The PDK used here is IHP SG13G2 with a modified .lib file: the timing, capacitance and power values were changed, while the .lef, .gds and wire RC files are unchanged. All results below are for the modified .lib, and differ from what the original PDK gives.

--- src/rtl/alu_seq.sv ---
// Multi-cycle WIDTH-bit ALU with a valid/ready handshake on both sides.
// Optional iterative MUL/DIV datapath is enabled by defining ALU_MULDIV_EN.
module alu_seq #(
    parameter int WIDTH = 8
) (
    input  logic             clk,
    input  logic             rst_n,
    input  logic             in_valid,
    output logic             in_ready,
    input  logic [WIDTH-1:0] a,
    input  logic [WIDTH-1:0] b,
    input  logic [3:0]       sel,
    output logic             out_valid,
    input  logic             out_ready,
    output logic [WIDTH-1:0] result,
    output logic             carry_out,
    output logic             zero,
    output logic             div_by_zero
);

    localparam logic [3:0] OP_ADD  = 4'd0;
    localparam logic [3:0] OP_SUB  = 4'd1;
    localparam logic [3:0] OP_MUL  = 4'd2;
    localparam logic [3:0] OP_DIV  = 4'd3;
    localparam logic [3:0] OP_SHL  = 4'd4;
    localparam logic [3:0] OP_SHR  = 4'd5;
    localparam logic [3:0] OP_ROL  = 4'd6;
    localparam logic [3:0] OP_ROR  = 4'd7;
    localparam logic [3:0] OP_AND  = 4'd8;
    localparam logic [3:0] OP_OR   = 4'd9;
    localparam logic [3:0] OP_XOR  = 4'd10;
    localparam logic [3:0] OP_NOR  = 4'd11;
    localparam logic [3:0] OP_NAND = 4'd12;
    localparam logic [3:0] OP_XNOR = 4'd13;
    localparam logic [3:0] OP_LT   = 4'd14;
    localparam logic [3:0] OP_EQ   = 4'd15;

    localparam int CNT_W = (WIDTH > 2) ? $clog2(WIDTH) : 1;

    typedef enum logic [1:0] {
        IDLE = 2'd0,
        BUSY = 2'd1,
        DONE = 2'd2
    } state_t;

    state_t state_q, state_d;

    // Returns {carry, result} for every op that finishes in the accept cycle.
    function automatic logic [WIDTH:0] alu_single(input logic [3:0]       op,
                                                  input logic [WIDTH-1:0] x,
                                                  input logic [WIDTH-1:0] y);
        logic [WIDTH:0] r;
        r = '0;
        case (op)
            OP_ADD:  r = {1'b0, x} + {1'b0, y};
            OP_SUB:  r = {(x < y), x - y};
            OP_MUL:  r = '0;
`ifdef ALU_MULDIV_EN
            OP_DIV:  r = {1'b0, {WIDTH{1'b1}}};
`else
            OP_DIV:  r = '0;
`endif
            OP_SHL:  r = {x[WIDTH-1], x[WIDTH-2:0], 1'b0};
            OP_SHR:  r = {x[0], 1'b0, x[WIDTH-1:1]};
            OP_ROL:  r = {1'b0, x[WIDTH-2:0], x[WIDTH-1]};
            OP_ROR:  r = {1'b0, x[0], x[WIDTH-1:1]};
            OP_AND:  r = {1'b0, x & y};
            OP_OR:   r = {1'b0, x | y};
            OP_XOR:  r = {1'b0, x ^ y};
            OP_NOR:  r = {1'b0, ~(x | y)};
            OP_NAND: r = {1'b0, ~(x & y)};
            OP_XNOR: r = {1'b0, ~(x ^ y)};
            OP_LT:   r = {1'b0, {(WIDTH-1){1'b0}}, (x < y)};
            OP_EQ:   r = {1'b0, {(WIDTH-1){1'b0}}, (x == y)};
            default: r = '0;
        endcase
        return r;
    endfunction

    logic             accept;
    logic             start_iter;
    logic             iter_last;
    logic             dbz_d;
    logic [WIDTH:0]   single_res;

    assign accept     = (state_q == IDLE) && in_valid;
    assign single_res = alu_single(sel, a, b);
    assign in_ready   = (state_q == IDLE);
    assign out_valid  = (state_q == DONE);

`ifdef ALU_MULDIV_EN
    logic [WIDTH-1:0] a_q, b_q, hi_q, lo_q;
    logic [CNT_W-1:0] cnt_q;
    logic             is_div_q;

    logic [WIDTH:0]   mul_sum;
    logic [WIDTH-1:0] mul_hi_n, mul_lo_n;
    logic [WIDTH:0]   rem_sh;
    logic             div_borrow;
    logic [WIDTH-1:0] div_hi_n, div_lo_n;
    logic [WIDTH-1:0] hi_n, lo_n;

    assign start_iter = (sel == OP_MUL) || ((sel == OP_DIV) && (b != '0));
    assign iter_last  = (cnt_q == CNT_W'(WIDTH - 1));
    assign dbz_d      = (sel == OP_DIV) && (b == '0);

    // Shift-add multiply: {hi,lo} starts as {0,b}, adds a into hi when lo[0] set, shifts right.
    always_comb begin
        mul_sum  = {1'b0, hi_q} + (lo_q[0] ? {1'b0, a_q} : '0);
        mul_hi_n = mul_sum[WIDTH:1];
        mul_lo_n = {mul_sum[0], lo_q[WIDTH-1:1]};
    end

    // Restoring divide: hi holds the remainder, lo shifts dividend out and quotient in.
    always_comb begin
        rem_sh     = {hi_q, lo_q[WIDTH-1]};
        div_borrow = (rem_sh < {1'b0, b_q});
        if (div_borrow) begin
            div_hi_n = rem_sh[WIDTH-1:0];
            div_lo_n = {lo_q[WIDTH-2:0], 1'b0};
        end else begin
            div_hi_n = rem_sh[WIDTH-1:0] - b_q;
            div_lo_n = {lo_q[WIDTH-2:0], 1'b1};
        end
    end

    assign hi_n = is_div_q ? div_hi_n : mul_hi_n;
    assign lo_n = is_div_q ? div_lo_n : mul_lo_n;

    always_ff @(posedge clk or negedge rst_n) begin
        if (!rst_n) begin
            a_q      <= '0;
            b_q      <= '0;
            hi_q     <= '0;
            lo_q     <= '0;
            cnt_q    <= '0;
            is_div_q <= 1'b0;
        end else if (accept && start_iter) begin
            a_q      <= a;
            b_q      <= b;
            hi_q     <= '0;
            lo_q     <= (sel == OP_DIV) ? a : b;
            cnt_q    <= '0;
            is_div_q <= (sel == OP_DIV);
        end else if (state_q == BUSY) begin
            hi_q  <= hi_n;
            lo_q  <= lo_n;
            cnt_q <= cnt_q + 1'b1;
        end
    end
`else
    assign start_iter = 1'b0;
    assign iter_last  = 1'b1;
    assign dbz_d      = 1'b0;
`endif

    always_comb begin
        state_d = state_q;
        case (state_q)
            IDLE:    if (in_valid) state_d = start_iter ? BUSY : DONE;
            BUSY:    if (iter_last) state_d = DONE;
            DONE:    if (out_ready) state_d = IDLE;
            default: state_d = IDLE;
        endcase
    end

    always_ff @(posedge clk or negedge rst_n) begin
        if (!rst_n) state_q <= IDLE;
        else        state_q <= state_d;
    end

    // Output register: loaded once per op, held through DONE until transfer.
    always_ff @(posedge clk or negedge rst_n) begin
        if (!rst_n) begin
            result      <= '0;
            carry_out   <= 1'b0;
            zero        <= 1'b0;
            div_by_zero <= 1'b0;
        end else if (accept && !start_iter) begin
            result      <= single_res[WIDTH-1:0];
            carry_out   <= single_res[WIDTH];
            zero        <= (single_res[WIDTH-1:0] == '0);
            div_by_zero <= dbz_d;
        end
`ifdef ALU_MULDIV_EN
        else if ((state_q == BUSY) && iter_last) begin
            result      <= lo_n;
            carry_out   <= is_div_q ? 1'b0 : (mul_hi_n != '0);
            zero        <= (lo_n == '0);
            div_by_zero <= 1'b0;
        end
`endif
    end

endmodule

--- config.mk ---
export PLATFORM = ihp-sg13g2
export DESIGN_NAME = alu_seq
export DESIGN_NICKNAME = d
export VERILOG_FILES = /design/src/rtl/alu_seq.sv
export SDC_FILE = /design/constraint.sdc
export NUM_CORES = 1
export LEC_CHECK = 0
export BUFFER_PORTS_ARGS = -buffer_cell sg13g2_buf_2
export CORE_ASPECT_RATIO = 0.7
export CORE_UTILIZATION = 40
export CTS_BUF_LIST = sg13g2_buf_2
export DETAILED_ROUTE_END_ITERATION = 6
export LIB_FILES = /design/modified/sg13g2_stdcell_typ_1p20V_25C.lib
export REMOVE_ABC_BUFFERS = 1
export SYNTH_ARGS = -nofsm -noshare
export SYNTH_HDL_FRONTEND = slang
export SYNTH_SLANG_ARGS = --single-unit
--- constraint.sdc ---
create_clock -name clk -period 1 [get_ports clk]
set_input_delay 0 -clock clk [delete_from_list [all_inputs] [get_ports clk]]
set_output_delay 0 -clock clk [all_outputs]
set_load 0.01 [all_outputs]
--- ihp-sg13g2_excerpts/config.mk ---
# Some lines of ihp-sg13g2/config.mk
# A value set with ?= is a default, which the design's own settings replace.
export DONT_USE_CELLS += \
sg13g2_lgcp_1 \
sg13g2_sighold \
sg13g2_slgcp_1 \
sg13g2_dfrbp_2
export IO_PLACER_V ?= Metal2
export IO_PLACER_H ?= Metal3
export CORE_MARGIN ?= 17.5
export PLACE_DENSITY ?= 0.65
export MIN_ROUTING_LAYER    ?= Metal2
export MAX_ROUTING_LAYER    ?= Metal5
--- ihp-sg13g2_excerpts/tech.lef ---
# Some lines of ihp-sg13g2/lef/sg13g2_tech.lef
LAYER Metal2
  TYPE ROUTING ;
  DIRECTION VERTICAL ;
  PITCH 0.48 ;
  WIDTH 0.20 ;
END Metal2
LAYER Metal3
  TYPE ROUTING ;
  DIRECTION HORIZONTAL ;
  PITCH 0.42 ;
  WIDTH 0.20 ;
END Metal3
LAYER Metal4
  TYPE ROUTING ;
  DIRECTION VERTICAL ;
  PITCH 0.48 ;
  WIDTH 0.20 ;
END Metal4
LAYER Metal5
  TYPE ROUTING ;
  DIRECTION HORIZONTAL ;
  PITCH 0.42 ;
  WIDTH 0.20 ;
END Metal5
# Some lines of ihp-sg13g2/lef/sg13g2_stdcell.lef
SITE CoreSite
  CLASS CORE ;
  SIZE 0.48 BY 3.78 ;
END CoreSite
--- ihp-sg13g2_excerpts/setRC.tcl ---
# Some lines of ihp-sg13g2/setRC.tcl
# kohm/um and pF/um, for estimates until the routed wires are extracted.
set_layer_rc -layer Metal2 -resistance 2.53519E-03 -capacitance 1.69121E-04
set_layer_rc -layer Metal3 -resistance 1.54329E-03 -capacitance 1.82832E-04
set_layer_rc -layer Metal4 -resistance 6.31424E-04 -capacitance 1.66454E-04
set_layer_rc -layer Metal5 -resistance 6.84051E-04 -capacitance 8.57431E-05
set_wire_rc -signal -resistance 2.07259E-03 -capacitance 1.73072E-04
set_wire_rc -clock -resistance 2.48603E-03 -capacitance 1.44812E-04
--- ihp-sg13g2_excerpts/modified/cells.lib ---
/* modified .lib: these are not the original PDK's values */
/* Excerpt of the modified library that the flow read. Cells: for some kinds of gate, the type with
   the most instances after synthesis of run 1. Some cells of the worst setup path after synthesis
   of run 1 are included. Delay tables are given for some arcs of that path, cut to the rows and
   columns near its slews and loads. Of an arc's conditions, only those that set its delay on the
   path are kept. The other tables are samples, cut to their first index points. Other cells,
   attributes and tables are omitted. */
/* /design/modified/sg13g2_stdcell_typ_1p20V_25C.lib (modified) */
library (sg13g2_stdcell_typ_1p20V_25C) {
  delay_model : table_lookup;
  capacitive_load_unit (1,pf);
  leakage_power_unit : "1pW";
  time_unit : "1ns";
  voltage_unit : "1V";
  nom_voltage : 1.2;
  power_lut_template (POWER_7x7ds1) {
    variable_1 : input_transition_time;
    variable_2 : total_output_net_capacitance;
  }
  lu_table_template (TIMING_DELAY_7x7ds1) {
    variable_1 : input_net_transition;
    variable_2 : total_output_net_capacitance;
  }
  power_lut_template (passive_POWER_7x1ds1) {
    variable_1 : input_transition_time;
  }
  cell (sg13g2_a21oi_1) {
    area : 9.072;
    cell_leakage_power : 54.949;
    pin (Y) {
      direction : "output";
      function : "!((A1*A2)+B1)";
    }
    pin (A1) {
      direction : "input";
      capacitance : 0.00298378;
      rise_capacitance : 0.00295606;
      fall_capacitance : 0.0030115;
    }
    pin (A2) {
      direction : "input";
      capacitance : 0.003019;
      rise_capacitance : 0.00306486;
      fall_capacitance : 0.00297313;
    }
    pin (B1) {
      direction : "input";
      capacitance : 0.00284951;
      rise_capacitance : 0.00291931;
      fall_capacitance : 0.00277971;
    }
  }
  cell (sg13g2_a221oi_1) {
    area : 14.5152;
    pin (Y) {
      direction : "output";
      function : "!((A1*A2)+(B1*B2)+C1)";
      timing () {
        related_pin : "B1";
        timing_sense : negative_unate;
        timing_type : combinational;
        when : "(A1 * !A2 * B2 * !C1)";
        cell_rise (TIMING_DELAY_7x7ds1) {
          index_1 ("0.0186, 0.0966, 0.174");
          index_2 ("0.001, 0.0234, 0.039");
          values ( \
            "0.0973443, 0.302157, 0.442463", \
            "0.124547, 0.332469, 0.473384", \
            "0.144418, 0.358955, 0.500224" \
          );
        }
      }
      timing () {
        related_pin : "B2";
        timing_sense : negative_unate;
        timing_type : combinational;
        when : "(A1 * !A2 * B1 * !C1)";
        cell_rise (TIMING_DELAY_7x7ds1) {
          index_1 ("0.0186, 0.0966");
          index_2 ("0.001, 0.0234");
          values ( \
            "0.109483, 0.313038", \
            "0.138992, 0.344342" \
          );
        }
      }
    }
    pin (A1) {
      direction : "input";
      capacitance : 0.00293688;
      rise_capacitance : 0.00291184;
      fall_capacitance : 0.00296193;
    }
    pin (A2) {
      direction : "input";
      capacitance : 0.00297245;
      rise_capacitance : 0.00302025;
      fall_capacitance : 0.00292465;
    }
    pin (B1) {
      direction : "input";
      capacitance : 0.00289528;
      rise_capacitance : 0.00288705;
      fall_capacitance : 0.00290352;
    }
    pin (B2) {
      direction : "input";
      capacitance : 0.00299038;
      rise_capacitance : 0.0030544;
      fall_capacitance : 0.00292638;
    }
    pin (C1) {
      direction : "input";
      capacitance : 0.00282734;
      rise_capacitance : 0.00290404;
      fall_capacitance : 0.00275065;
    }
  }
  cell (sg13g2_and2_1) {
    area : 9.072;
    cell_leakage_power : 122.473;
    pin (X) {
      direction : "output";
      function : "(A*B)";
      timing () {
        related_pin : "A";
        timing_sense : positive_unate;
        timing_type : combinational;
        cell_rise (TIMING_DELAY_7x7ds1) {
          index_1 ("0.0186, 0.0966, 0.174");
          index_2 ("0.001, 0.0234, 0.039");
          values ( \
            "0.0483972, 0.0986099, 0.130513", \
            "0.0718957, 0.122819, 0.154667", \
            "0.087316, 0.138842, 0.170855" \
          );
        }
      }
    }
    pin (A) {
      direction : "input";
      capacitance : 0.00200862;
      rise_capacitance : 0.00201005;
      fall_capacitance : 0.00200718;
    }
    pin (B) {
      direction : "input";
      capacitance : 0.00200353;
      rise_capacitance : 0.00204571;
      fall_capacitance : 0.00196136;
    }
  }
  cell (sg13g2_buf_1) {
    area : 7.2576;
    cell_leakage_power : 97.079;
    pin (X) {
      direction : "output";
      function : "A";
    }
    pin (A) {
      direction : "input";
      capacitance : 0.00210495;
      rise_capacitance : 0.00213224;
      fall_capacitance : 0.00207767;
    }
  }
  cell (sg13g2_buf_8) {
    area : 23.5872;
    pin (X) {
      direction : "output";
      function : "A";
      timing () {
        related_pin : "A";
        timing_sense : positive_unate;
        timing_type : combinational;
        cell_fall (TIMING_DELAY_7x7ds1) {
          index_1 ("0.0186, 0.0966");
          index_2 ("0.001, 0.1872");
          values ( \
            "0.0428677, 0.0874371", \
            "0.0681346, 0.113527" \
          );
        }
      }
    }
    pin (A) {
      direction : "input";
      capacitance : 0.00796618;
      rise_capacitance : 0.00809923;
      fall_capacitance : 0.00783313;
    }
  }
  cell (sg13g2_dfrbpq_1) {
    area : 48.9888;
    cell_leakage_power : 316.52;
    pin (Q) {
      direction : "output";
      function : "IQ";
      timing () {
        related_pin : "CLK";
        timing_sense : non_unate;
        timing_type : rising_edge;
        cell_rise (TIMING_DELAY_7x7ds1) {
          index_1 ("0.0186, 0.0966");
          index_2 ("0.001, 0.0234, 0.039");
          values ( \
            "0.146933, 0.208263, 0.24898", \
            "0.18225, 0.24412, 0.284946" \
          );
        }
      }
    }
    pin (CLK) {
      direction : "input";
      capacitance : 0.00210496;
      rise_capacitance : 0.00225671;
      fall_capacitance : 0.00192791;
      internal_power () {
        rise_power (passive_POWER_7x1ds1) {
          index_1 ("0.0186, 0.0966, 0.174");
          values ( \
            "0.0106049, 0.0102341, 0.0102594" \
          );
        }
      }
    }
    pin (D) {
      direction : "input";
      capacitance : 0.00107891;
      rise_capacitance : 0.00107124;
      fall_capacitance : 0.00108659;
    }
    pin (RESET_B) {
      direction : "input";
      capacitance : 0.00386586;
      rise_capacitance : 0.00387341;
      fall_capacitance : 0.00385957;
    }
    ff (IQ,IQN) {
      clear : "RESET_B'";
      clocked_on : "CLK";
      next_state : "D";
    }
  }
  cell (sg13g2_inv_1) {
    area : 5.4432;
    cell_leakage_power : 35.9118;
    pin (Y) {
      direction : "output";
      function : "!(A)";
      timing () {
        related_pin : "A";
        timing_sense : negative_unate;
        timing_type : combinational;
        cell_rise (TIMING_DELAY_7x7ds1) {
          index_1 ("0.0186, 0.0966, 0.174");
          index_2 ("0.001, 0.0234");
          values ( \
            "0.013984, 0.0577299", \
            "0.0270867, 0.0866177", \
            "0.0336323, 0.1095" \
          );
        }
      }
    }
    pin (A) {
      direction : "input";
      capacitance : 0.0026954;
      rise_capacitance : 0.00274405;
      fall_capacitance : 0.00264677;
    }
  }
  cell (sg13g2_mux2_1) {
    area : 18.144;
    cell_leakage_power : 169.974;
    pin (X) {
      direction : "output";
      function : "(!S*A0)+(S*A1)";
      timing () {
        related_pin : "A0";
        timing_sense : positive_unate;
        timing_type : combinational;
        cell_rise (TIMING_DELAY_7x7ds1) {
          index_1 ("0.0186, 0.0966, 0.174");
          index_2 ("0.001, 0.0234, 0.039");
          values ( \
            "0.0536561, 0.101618, 0.131766", \
            "0.0777754, 0.125964, 0.156177", \
            "0.0941884, 0.142983, 0.173293" \
          );
        }
      }
    }
    pin (A0) {
      direction : "input";
      capacitance : 0.00236347;
      rise_capacitance : 0.00239956;
      fall_capacitance : 0.00232737;
    }
    pin (A1) {
      direction : "input";
      capacitance : 0.00245192;
      rise_capacitance : 0.00248787;
      fall_capacitance : 0.00241597;
    }
    pin (S) {
      direction : "input";
      capacitance : 0.00429276;
      rise_capacitance : 0.0043321;
      fall_capacitance : 0.00425343;
    }
  }
  cell (sg13g2_nand2_1) {
    area : 7.2576;
    cell_leakage_power : 47.9349;
    pin (Y) {
      direction : "output";
      function : "!(A*B)";
      internal_power () {
        related_pin : "B";
        rise_power (POWER_7x7ds1) {
          index_1 ("0.0186, 0.0966, 0.174");
          index_2 ("0.001, 0.0234");
          values ( \
            "0.00197569, 0.00212513", \
            "0.00182118, 0.00198725", \
            "0.00193902, 0.00192479" \
          );
        }
      }
    }
    pin (A) {
      direction : "input";
      capacitance : 0.00230874;
      rise_capacitance : 0.00234211;
      fall_capacitance : 0.00227538;
    }
    pin (B) {
      direction : "input";
      capacitance : 0.0023825;
      rise_capacitance : 0.00247682;
      fall_capacitance : 0.00228816;
    }
  }
  cell (sg13g2_nand4_1) {
    area : 10.8864;
    pin (Y) {
      direction : "output";
      function : "!(A*B*C*D)";
      timing () {
        related_pin : "D";
        timing_sense : negative_unate;
        timing_type : combinational;
        cell_fall (TIMING_DELAY_7x7ds1) {
          index_1 ("0.0186, 0.0966, 0.174");
          index_2 ("0.001, 0.0234");
          values ( \
            "0.0597285, 0.187841", \
            "0.0783317, 0.208789", \
            "0.09108, 0.225674" \
          );
        }
      }
    }
    pin (A) {
      direction : "input";
      capacitance : 0.00229682;
      rise_capacitance : 0.00232198;
      fall_capacitance : 0.00227166;
    }
    pin (B) {
      direction : "input";
      capacitance : 0.00240827;
      rise_capacitance : 0.00248558;
      fall_capacitance : 0.00233095;
    }
    pin (C) {
      direction : "input";
      capacitance : 0.00242326;
      rise_capacitance : 0.00251074;
      fall_capacitance : 0.00233578;
    }
    pin (D) {
      direction : "input";
      capacitance : 0.00239947;
      rise_capacitance : 0.00249702;
      fall_capacitance : 0.00230194;
    }
  }
  cell (sg13g2_nor2_1) {
    area : 7.2576;
    cell_leakage_power : 35.6571;
    pin (Y) {
      direction : "output";
      function : "!(A+B)";
      timing () {
        related_pin : "A";
        timing_sense : negative_unate;
        timing_type : combinational;
        cell_rise (TIMING_DELAY_7x7ds1) {
          index_1 ("0.0186, 0.0966, 0.174");
          index_2 ("0.001, 0.0234");
          values ( \
            "0.0310414, 0.127959", \
            "0.0485518, 0.15099", \
            "0.0580663, 0.171085" \
          );
        }
      }
    }
    pin (A) {
      direction : "input";
      capacitance : 0.00264539;
      rise_capacitance : 0.0026206;
      fall_capacitance : 0.00267019;
    }
    pin (B) {
      direction : "input";
      capacitance : 0.00253958;
      rise_capacitance : 0.00260371;
      fall_capacitance : 0.00247545;
    }
  }
  cell (sg13g2_o21ai_1) {
    area : 9.072;
    cell_leakage_power : 79.7832;
    pin (Y) {
      direction : "output";
      function : "!((A1+A2)*B1)";
      timing () {
        related_pin : "A2";
        timing_sense : negative_unate;
        timing_type : combinational;
        cell_rise (TIMING_DELAY_7x7ds1) {
          index_1 ("0.0186, 0.0966");
          index_2 ("0.001, 0.0234, 0.039");
          values ( \
            "0.0339206, 0.125491, 0.187767", \
            "0.0509805, 0.146155, 0.208635" \
          );
        }
      }
      timing () {
        related_pin : "B1";
        timing_sense : negative_unate;
        timing_type : combinational;
        when : "(!A1 * A2)";
        cell_rise (TIMING_DELAY_7x7ds1) {
          index_1 ("0.0186, 0.0966");
          index_2 ("0.001, 0.0234, 0.039");
          values ( \
            "0.0152026, 0.0602405, 0.0905676", \
            "0.0289954, 0.0854085, 0.116395" \
          );
        }
      }
      internal_power () {
        related_pin : "B1";
        rise_power (POWER_7x7ds1) {
          index_1 ("0.0186, 0.0966, 0.174");
          index_2 ("0.001, 0.0234");
          values ( \
            "0.00127734, 0.0016647", \
            "0.00116167, 0.00148667", \
            "0.0012735, 0.00137757" \
          );
        }
      }
    }
    pin (A1) {
      direction : "input";
      capacitance : 0.00293325;
      rise_capacitance : 0.00301384;
      fall_capacitance : 0.00285266;
    }
    pin (A2) {
      direction : "input";
      capacitance : 0.00290632;
      rise_capacitance : 0.00306896;
      fall_capacitance : 0.00274368;
    }
    pin (B1) {
      direction : "input";
      capacitance : 0.00279238;
      rise_capacitance : 0.00287067;
      fall_capacitance : 0.00271409;
    }
  }
  cell (sg13g2_or2_1) {
    area : 9.072;
    cell_leakage_power : 109.15;
    pin (X) {
      direction : "output";
      function : "(A+B)";
      timing () {
        related_pin : "A";
        timing_sense : positive_unate;
        timing_type : combinational;
        cell_rise (TIMING_DELAY_7x7ds1) {
          index_1 ("0.0186, 0.0966");
          index_2 ("0.001, 0.0234");
          values ( \
            "0.043966, 0.095426", \
            "0.0729537, 0.124822" \
          );
        }
      }
    }
    pin (A) {
      direction : "input";
      capacitance : 0.00261688;
      rise_capacitance : 0.00260686;
      fall_capacitance : 0.00262688;
    }
    pin (B) {
      direction : "input";
      capacitance : 0.00243495;
      rise_capacitance : 0.0024899;
      fall_capacitance : 0.00237999;
    }
  }
  cell (sg13g2_tielo) {
    area : 7.2576;
    cell_leakage_power : 47.4354;
    pin (L_LO) {
      direction : "output";
      function : "0";
    }
  }
  cell (sg13g2_xnor2_1) {
    area : 14.5152;
    cell_leakage_power : 124.651;
    pin (Y) {
      direction : "output";
      function : "!(A^B)";
    }
    pin (A) {
      direction : "input";
      capacitance : 0.00427256;
      rise_capacitance : 0.00429778;
      fall_capacitance : 0.00424734;
    }
    pin (B) {
      direction : "input";
      capacitance : 0.00386712;
      rise_capacitance : 0.0038833;
      fall_capacitance : 0.00385093;
    }
  }
  cell (sg13g2_xor2_1) {
    area : 14.5152;
    pin (X) {
      direction : "output";
      function : "(A^B)";
      timing () {
        related_pin : "A";
        timing_sense : non_unate;
        timing_type : combinational;
        cell_fall (TIMING_DELAY_7x7ds1) {
          index_1 ("0.174, 0.3294");
          index_2 ("0.001, 0.0234");
          values ( \
            "0.078479, 0.177369", \
            "0.100979, 0.222703" \
          );
        }
      }
    }
    pin (A) {
      direction : "input";
      capacitance : 0.00436641;
      rise_capacitance : 0.00441837;
      fall_capacitance : 0.00431443;
    }
    pin (B) {
      direction : "input";
      capacitance : 0.00390306;
      rise_capacitance : 0.00396475;
      fall_capacitance : 0.00384138;
    }
  }
}
The following results are with the modified .lib, not the original.
======== The excerpt's cells in the synthesized netlist of run 1 ========
instances and area
  cell              number  total area (µm²)
  o21ai_1           42      381.0
  nand2_1           41      297.6
  nor2_1            33      239.5
  a21oi_1           24      217.7
  xnor2_1           14      203.2
  buf_1             14      101.6
  inv_1             14      76.2
  dfrbpq_1          11      538.9
  a221oi_1          11      159.7
  xor2_1            11      159.7
  nand4_1           10      108.9
  and2_1            10      90.7
  mux2_1            7       127.0
  or2_1             4       36.3
  buf_8             2       47.2
  tielo             1       7.3
  other types (16)  89      930.5
  all cells         338     3722.9

======== Worst setup path after synthesis of run 1, arc by arc ========
No wires, ideal clock.
start of the path
  path type ............................... input-to-reg
  input arrival ........................... 0.0000 ns
arc by arc
  cell      timing arc  edge in and out  input transition (ns)  load (pF)  arc delay (ns)
  buf_8     A->X        fall->fall       0.0000                 0.0276     0.0432
  a21o_1    A2->X       fall->fall       0.0172                 0.0050     0.1137
  o21ai_1   B1->Y       fall->rise       0.0340                 0.0075     0.0316
  a21oi_1   A2->Y       rise->fall       0.0636                 0.0070     0.0887
  a221oi_1  B2->Y       fall->rise       0.0656                 0.0147     0.2522
  xor2_1    A->X        rise->fall       0.2554                 0.0029     0.0997
  a221oi_1  B1->Y       fall->rise       0.0567                 0.0056     0.1527
  nand4_1   D->Y        rise->fall       0.1420                 0.0027     0.0962
  o21ai_1   A2->Y       fall->rise       0.0628                 0.0011     0.0439
at the end point
  arrival ................................. 0.9218 ns
  data required time ...................... 0.8877 ns
  path slack .............................. -0.0342 ns

The following results are with the modified .lib, not the original.
==> results of run 1 <==
[synth_stat cells]
master	number
tielo	1
a21o_1	4
and3_1	6
dfrbpq_1	11
nand2b_1	15
buf_1	14
a22oi_1	7
xnor2_1	14
or4_1	1
or2_2	1
mux2_1	7
nand3_1	20
xor2_1	11
buf_2	3
nor2_1	33
and2_1	10
nor2b_1	11
or3_1	1
nand2_1	41
nor4_1	4
a221oi_1	11
nand3b_1	3
buf_8	2
and4_1	1
or2_1	4
inv_1	14
a21oi_1	24
o21ai_1	42
buf_4	5
nor4_2	1
nand4_1	10
nor3_1	6
[cell families (layout without fill, tap and decap cells)]
kind of cell,count (synthesis),in the layout,share of synthesized area (%)
muxes,7,7,3.412
other,1,1,0.1949
DFF,11,11,14.47
AOI/OAI and AO/OA,88,88,23.78
and+or+nand+nor,168,168,39.67
xor gates and xnor gates,25,25,9.747
buffers and inverters,38,156,8.724
[worst paths after layout]
check / depth (start not counted) / slack [ps] / end / start
worst max register to register: 9 / 10 / zero / state_q[1]
worst min register to register: 2 / 240 / result[5] / result[5]
worst max-delay path: 12 / -8 / zero / a[0]
max in group asynchronous: 2 / 790 / result[7] / rst_n
worst min-delay path: 1 / 50 / result[2] / rst_n
min in group clk: 4 / 120 / state_q[1] / in_valid
[through the flow]
| stage | hold slack [ps] | util [%] | setup TNS, ps |
|---|---|---|---|
| 2_1_floorplan | 53.07 | - | -28.46 |
| 4_1_cts | 45.02 | 53.45 | 0 |
| 6_report | 47.92 | 55.04 | -7.919 |
| 3_3_place_gp | 92.33 | 52.80 | -180.0 |
| 5_1_grt | 43.82 | 55.04 | -136.9 |
| 3_5_place_dp | 95.16 | 52.80 | -215.7 |
[layout by cell type (no fill, tap or decap), types with 14 or more instances in the layout]
cell type / synthesis / layout
nor2_1: 33 / 33
o21ai_1: 42 / 42
buf_1: 14 / 83
xnor2_1: 14 / 14
a21oi_1: 24 / 20
nand2_1: 41 / 38
buf_2: 3 / 50
nand2b_1: 15 / 15
inv_1: 14 / 14
nand3_1: 20 / 20
[layer usage]
metal,up-vias,global-route usage [%]
Metal5,-,0
Metal2,1238,16.73
Metal3,76,14.67
Metal4,4,0
Metal1,1426,-
[area by class of cell]
type	instances	area [sq um]	share of cell area, %
flip-flops and latches	11	538.9	11.29
multi-input cells	288	2896	60.66
repair buffers	138	1219	25.54
clock buffers	4	36.29	0.7602
inverters	14	76.20	1.596
tie cells	1	7.258	0.1520
[repair_timing]
| item | CTS | global route |
|---|---|---|
| pin swaps | 3 | 12 |
| endpoints found under the hold margin | 1 | 0 |
| setup buffers | 0 | 3 |
| setup endpoints to repair | 1 | 5 |
| hold buffers | 1 | 0 |
| gates resized for setup | 1 | 18 |
[state kept, by name (all words and copies together), names as in the netlist]
signal and cells:
zero 1, state_q 1, result 8, carry_out 1
[critical path, cell delays in order]
cell	delay, ps
buf_16	40
a21o_1	120
nand3_1	30
nand4_1	90
a221oi_1	190
buf_2	80
buf_2	50
nand3b_1	50
nand4_1	100
a21oi_2	90
nand4_1	100
o21ai_1	50
[power by group]
| part | internal (mW) | switching, mW |
|---|---|---|
| registers | 0.695 | 0.0282 |
| clock network | 0.0825 | 0.0725 |
| logic | 0.394 | 0.428 |
==> results.cfg, run 1 <==
[cts]
clock_path_buffers = 2
cts_tree = built
cts_sinks = 11
clk_latency_ps = 100
clk_pin_slew_worst_paths_ps = 40
htreeDepth = 1
numCtsBuffers = 3
cts-root-buf = buf_2

[detailed_routing]
dr.pass1.iters = 4
wl_metal4_um = 320
drc = 0
drt-wirelength-per-cell_um = 22.31
viasPerCell = 6.018
metal2_length_um = 4568
dr.first_iter.drc_count = 183
vias = 2744
metal3_length_um = 5266
dr.max_layer_used = Metal5
wl_um = 10180
ant_nets = 0

[place]
dp.cells = 448
hpwlAfterDp_um = 8679
portBuffers = 35
pre_cts_ws_ps = -118.8
place.gp.congestion = 0.5600
postPlaceCellArea_sq_um = 4580

[global_routing]
antenna_found_initial = 0
grt_pass1_vias = 2775
grt_max_degree = 9
grt_pass1_wl_um = 16500
track_usage_pct = 7.818
grt_overflow_total = 0

[final_layout]
antenna_cells = 0
nets = 481
drive_gt1_share_pct = 14.91
finalInstanceArea_sq_um = 4774
fillers = 533
area_growth_pct = 28.22
stdcell_count = 456

[sta]
fin_ws_ps = -7.919
fmax_mhz = 992.1
fin_crit_sh_pct = 100.8
skew_ps = 4.045
slew_headroom_pct = 92.97
hold_viol_final = 0
period_needed_ps = 1008
final-setup-viol-count = 1
worst_pin_slew_ps = 176.4
slew_viol_final = 0
rsz0062_at_grt = true
drv_fanout = 0

[floorplan]
rows = 20
core-area_sq_um = 8673
die_w_um = 150.3
tap_cells = 0
num_io_pins = 37
dieArea_sq_um = 17390
die-height_um = 115.7
start_util_pct = 42.93

[status]
violations = setup timing
status = finished, violations left

[synth]
yosys_warnings = 1
synth_largest_area_cell = dfrbpq_1
avgSynthCellArea_sq_um = 11.02
synth.top_cell.area_share_pct = 14.47
yosysUniqueCellTypes = 32
synthCells = 338
synthTopCellsByArea = dfrbpq_1 (14%), o21ai_1 (10%), nand2_1 (8.0%)
synth-seq-cells = 11
ys_seq_area_share_pct = 14.47
netlist_area_sq_um = 3723

[pwr]
power_mw = 1.701
cellPowerDensity_nw_per_um2 = 356.3
p_leak_nw = 209.0
ir_drop_mv = 6.605

[setup_path]
critPathLaunchType = input port
crit_arrival_ps = 1000
critPathKind = input port to flip-flop
worstPathMaxFanout = 4
required_ps = 990
cp-end-kind = flip-flop

[hold_path]
hold_class = input port to async pin

[job]
drv_cap = 0
No activity file was read; power rests on OpenSTA's default activity.
==> run 2: changes to the inputs <==
--- a/config.mk
+++ b/config.mk
@@ -8,8 +8,9 @@
 export BUFFER_PORTS_ARGS = -buffer_cell sg13g2_buf_2
 export CORE_ASPECT_RATIO = 0.7
-export CORE_UTILIZATION = 40
+export CORE_UTILIZATION = 30
 export CTS_BUF_LIST = sg13g2_buf_2
 export DETAILED_ROUTE_END_ITERATION = 6
 export LIB_FILES = /design/modified/sg13g2_stdcell_typ_1p20V_25C.lib
+export MAX_ROUTING_LAYER = Metal4
 export REMOVE_ABC_BUFFERS = 1
 export SYNTH_ARGS = -nofsm -noshare
==> constraint.sdc (replaced) <==
create_clock -name clk -period 1 [get_ports clk]
set_input_delay 0 -clock clk [delete_from_list [all_inputs] [get_ports clk]]
set_output_delay 0 -clock clk [all_outputs]
set_load 0.05 [all_outputs]
The following results are with the modified .lib, not the original.
==> run 2 against run 1 <==
The flow now finishes without violations. Die area increased by 24%. Clock skew down 3.9 ps. Highest routed layer is now Metal4. Sequential cell count did not move. Combinational power up 22%. Via count grew 0.40%.
==> results.cfg, run 2 (synthesized netlist as in run 1, its figures left out) <==
[global_routing]
grt_max_degree = 9
antenna_found_initial = 0
track_usage_pct = 9.494
grt_pass1_wl_um = 17340
grt_overflow_total = 0
grt_pass1_vias = 2922

[floorplan]
die_w_um = 168.2
tap_cells = 0
num_io_pins = 37
rows = 24
dieArea_sq_um = 21560
die-height_um = 128.2
core-area_sq_um = 12020
start_util_pct = 30.98

[cts]
numCtsBuffers = 3
clk_latency_ps = 100
cts-root-buf = buf_2
clk_pin_slew_worst_paths_ps = 40
cts_sinks = 11
cts_tree = built
clock_path_buffers = 2
htreeDepth = 1

[setup_path]
cp_cell_sequence = buf_16, nand2b_1, a21o_1, buf_1, buf_1, nand2_2, nand2_1, a21oi_2, xnor2_1, a221oi_1, buf_2, nand4_1, o21ai_1
crit_family = compound AO/OA/AOI/OAI gates
cp-end-kind = flip-flop
crit_arrival_ps = 990
slowest_delay_ps = 190
required_ps = 990
rrSetupSlack_ps = 20
r2r_cells = 9
r2r_start = state_q[1]
slowest_stage = a221oi_1
path_buf_inv = 4
critPathLaunchType = input port
worstPathMaxFanout = 4
worstReg2RegEnd = zero
startpoint = a[1]
critPathKind = input port to flip-flop
cp_common_cell = buf_1

[sta]
drv_fanout = 0
rsz0062_at_grt = true
slew_viol_final = 0
worst_pin_slew_ps = 191.5
fmax_mhz = 1004
period_needed_ps = 996.4
skew_ps = 0.1947
fin_crit_sh_pct = 99.64
slew_headroom_pct = 92.36
final-setup-viol-count = 0
hold_viol_final = 0

[detailed_routing]
vias = 2755
dr.first_iter.drc_count = 200
dr.pass1.iters = 4
viasPerCell = 5.950
metal3_length_um = 5606
wl_um = 10860
wl_metal4_um = 286
drc = 0
metal2_length_um = 4965
drt-wirelength-per-cell_um = 23.45
ant_nets = 0

[status]
status = finished, final reports clean

[final_layout]
most-common-layout-cells = buf_1 (89), buf_2 (50), o21ai_1 (42)
drive_gt1_share_pct = 15.33
largest_reg_flops = 8
fillers = 818
nets = 488
area_growth_pct = 30.85
antenna_cells = 0
largest_register = result
finalInstanceArea_sq_um = 4872
final_common_cell = buf_1

[place]
place.gp.congestion = 0.6461
hpwlAfterDp_um = 9334
postPlaceCellArea_sq_um = 4590
portBuffers = 35

[pwr]
cellPowerDensity_nw_per_um2 = 386.1
p_leak_nw = 371.2
power_mw = 1.881
ir_drop_mv = 4.192

[hold_path]
hold_class = input port to async pin

[job]
drv_cap = 0
## run 2: layer usage
layer | track usage, % | vias up | part of all wire [%]
Metal1 | - | 1444 | -
Metal2 | 14.88 | 1256 | 46
Metal3 | 12.48 | 55 | 52
Metal4 | 0 | 0 | 2.6
Metal5 | - | - | 0
## run 2: cell type report
type                       instances  area [sq um]  share of cell area, %
sequential                        11         538.9                  11.06
timing repair buffer             145          1308                  26.85
multi-input combinational        288          2905                  59.63
clock buffer                       4         36.29                 0.7449
inverter                          14         76.20                  1.564
tie                                1         7.258                 0.1490
## run 2: what timing repair did
action	4_1_cts	5_1_grt
gates resized for setup	5	15
setup buffers	4	5
pin swaps	6	18
hold buffers	1	0
hold endpoints to repair	1	0
endpoints found under the setup margin	2	6
cloned	0	0
## run 2: report_power, final
group	total, mW	internal, mW	switching, mW
sequential	0.722	0.694	0.0283
combinational	1.00	0.410	0.590
clock	0.159	0.0826	0.0756
## run 2: stage by stage
| stage | std cells | setup TNS [ps] | hold WS [ps] | setup slack, ps | util [%] |
|---|---|---|---|---|---|
| after floorplan | 314 | -370.9 | 53.07 | -278.4 | - |
| after global placement | 450 | -285.9 | 91.65 | -106.7 | 38.19 |
| after detailed placement | 450 | -598.8 | 101.1 | -177.5 | 38.19 |
| after CTS | 459 | -0.3414 | 42.12 | -0.3414 | 39.10 |
| after global routing | 463 | -113.0 | 39.62 | -57.58 | 40.53 |
| final | 463 | 0 | 45.93 | 3.564 | 40.53 |
## run 2: worst max path at each step
stage               endpoint  cells after the start
floorplan               zero                      9
global placement        zero                     10
detailed placement      zero                     11
CTS                     zero                     10
global route            zero                     12
finish                  zero                     13
==> run 3: changes to the inputs <==
Settings changed: SETUP_SLACK_MARGIN from default to 0.5.
The following results are with the modified .lib, not the original.
==> run 3 against run 2 <==
The run now ends with setup timing unresolved. Via count increased by 4.6%. Register-to-register slack improved by 30 ps. Largest power group unchanged. Sequential cell count unchanged.
==> results.cfg, run 3 (synthesized netlist as in run 1, its figures left out) <==
[floorplan]
tap_cells = 0
dieArea_sq_um = 21560
start_util_pct = 30.98
rows = 24
core-area_sq_um = 12020
die-height_um = 128.2
num_io_pins = 37
die_w_um = 168.2

[global_routing]
grt_max_degree = 9
grt_pass1_wl_um = 17810
antenna_found_initial = 0
grt_overflow_total = 0
track_usage_pct = 9.795
grt_pass1_vias = 2973

[detailed_routing]
dr.first_iter.drc_count = 189
ant_nets = 0
drt-wirelength-per-cell_um = 23.80
drc = 0
viasPerCell = 6.002
dr.pass1.iters = 4
vias = 2881
wl_um = 11430

[cts]
clock_path_buffers = 2
clk_latency_ps = 100
cts-root-buf = buf_2
htreeDepth = 1
cts_sinks = 11
clk_pin_slew_worst_paths_ps = 40
cts_tree = built
numCtsBuffers = 3

[setup_path]
crit_arrival_ps = 1020
path_buf_inv = 3
rrSetupSlack_ps = 50
critPathLaunchType = input port
slowest_delay_ps = 220
required_ps = 990
crit_family = compound AO/OA/AOI/OAI gates
critPathKind = input port to flip-flop
worstPathMaxFanout = 4
slowest_stage = a221oi_1
cp-end-kind = flip-flop
cp_cell_sequence = buf_16, a21o_1, buf_1, o21ai_1, a21oi_2, a221oi_1, buf_2, xor2_1, a221oi_1, nand4_1, o21ai_1

[sta]
slew_viol_final = 0
skew_ps = 0.7658
slew_headroom_pct = 91.99
rsz0062_at_grt = true
fin_ws_ps = -29.89
drv_fanout = 0
fmax_mhz = 971.0
final-setup-viol-count = 1
fin_crit_sh_pct = 103.0
period_needed_ps = 1030
hold_viol_final = 0
worst_pin_slew_ps = 200.9
tns_ps = -29.89

[final_layout]
antenna_cells = 0
most-common-layout-cells = buf_1 (94), buf_2 (56), o21ai_1 (42)
nets = 505
stdcell_count = 480
largest_register = result
fillers = 795
drive_gt1_share_pct = 19.17
final_common_cell = buf_1
multi_input_area_sq_um = 2941
ff_latch_area_sq_um = 538.9
area_growth_pct = 40.98
largest_reg_flops = 8
post-route-util_pct = 43.67

[pwr]
cellPowerDensity_nw_per_um2 = 374.2
ir_drop_mv = 4.190
p_leak_nw = 359.8

[place]
dp.cells = 450
pre_cts_ws_ps = -177.5
hpwlAfterDp_um = 9334
place.gp.congestion = 0.6461
portBuffers = 35

[status]
status = finished, violations left
violations = setup timing

[job]
drv_cap = 0

[hold_path]
hold_class = input port to async pin
-- run 3: cell count changes in the layout (fill, tap and decap cells not counted), sizes merged --
cell / change
buf: +17
-- run 3: power breakdown --
part,internal [mW],total (mW),switching (mW)
combinational,0.472,1.08,0.611
sequential,0.694,0.722,0.0277
clock,0.0827,0.159,0.0762
-- run 3: stage by stage --
stage	total power, mW	hold slack, ps	cell area (sq um)
finish	1.964	45.50	5249
global route	2.081	39.62	5249
CTS	1.920	42.12	5066
detailed placement	1.671	101.1	4590
global placement	1.654	91.65	4590
floorplan	1.246	53.07	3475
-- run 3: worst register-to-register path: cells and delay by family (launching register included) --
kind / cells / stage delay, ps
AND/OR/NAND/NOR: 4 / 370
flip-flops: 1 / 170
AO/OA/AOI/OAI: 4 / 260
buffers and inverters: 1 / 30
-- run 3: cell type report --
type / count / area share, %
multi-input cells: 288 / 56.03
repair buffers: 162 / 31.42
flip-flops and latches: 11 / 10.27
inverters: 14 / 1.452
clock buffers: 4 / 0.6913
tie cells: 1 / 0.1383
-- run 3: repair_timing --
item,CTS,global route
hold buffers,1,0
setup buffers,19,6
endpoints found under the hold margin,1,0
gates resized for setup,34,20
endpoints found under the setup margin,10,11
pin swaps,24,20
-- run 3: final timing paths --
kind | cells after the start | from | to
min in group clk | 4 | in_valid | state_q[1]
max in group asynchronous | 2 | rst_n | result[5]
hold / removal | 1 | rst_n | carry_out
setup / recovery | 11 | b[0] | zero
hold reg to reg | 2 | result[2] | result[2]
setup reg to reg | 9 | state_q[1] | zero
-- run 3: routing by layer --
layer / part of all wire (%) / routed length [um] / global-route usage, % / vias up
Metal2: 46 / 5262 / 15.72 / 1316
Metal1: - / - / - / 1476
Metal5: 0 / 0 / - / -
Metal3: 50 / 5745 / 12.61 / 89
Metal4: 3.6 / 417 / 0 / 0
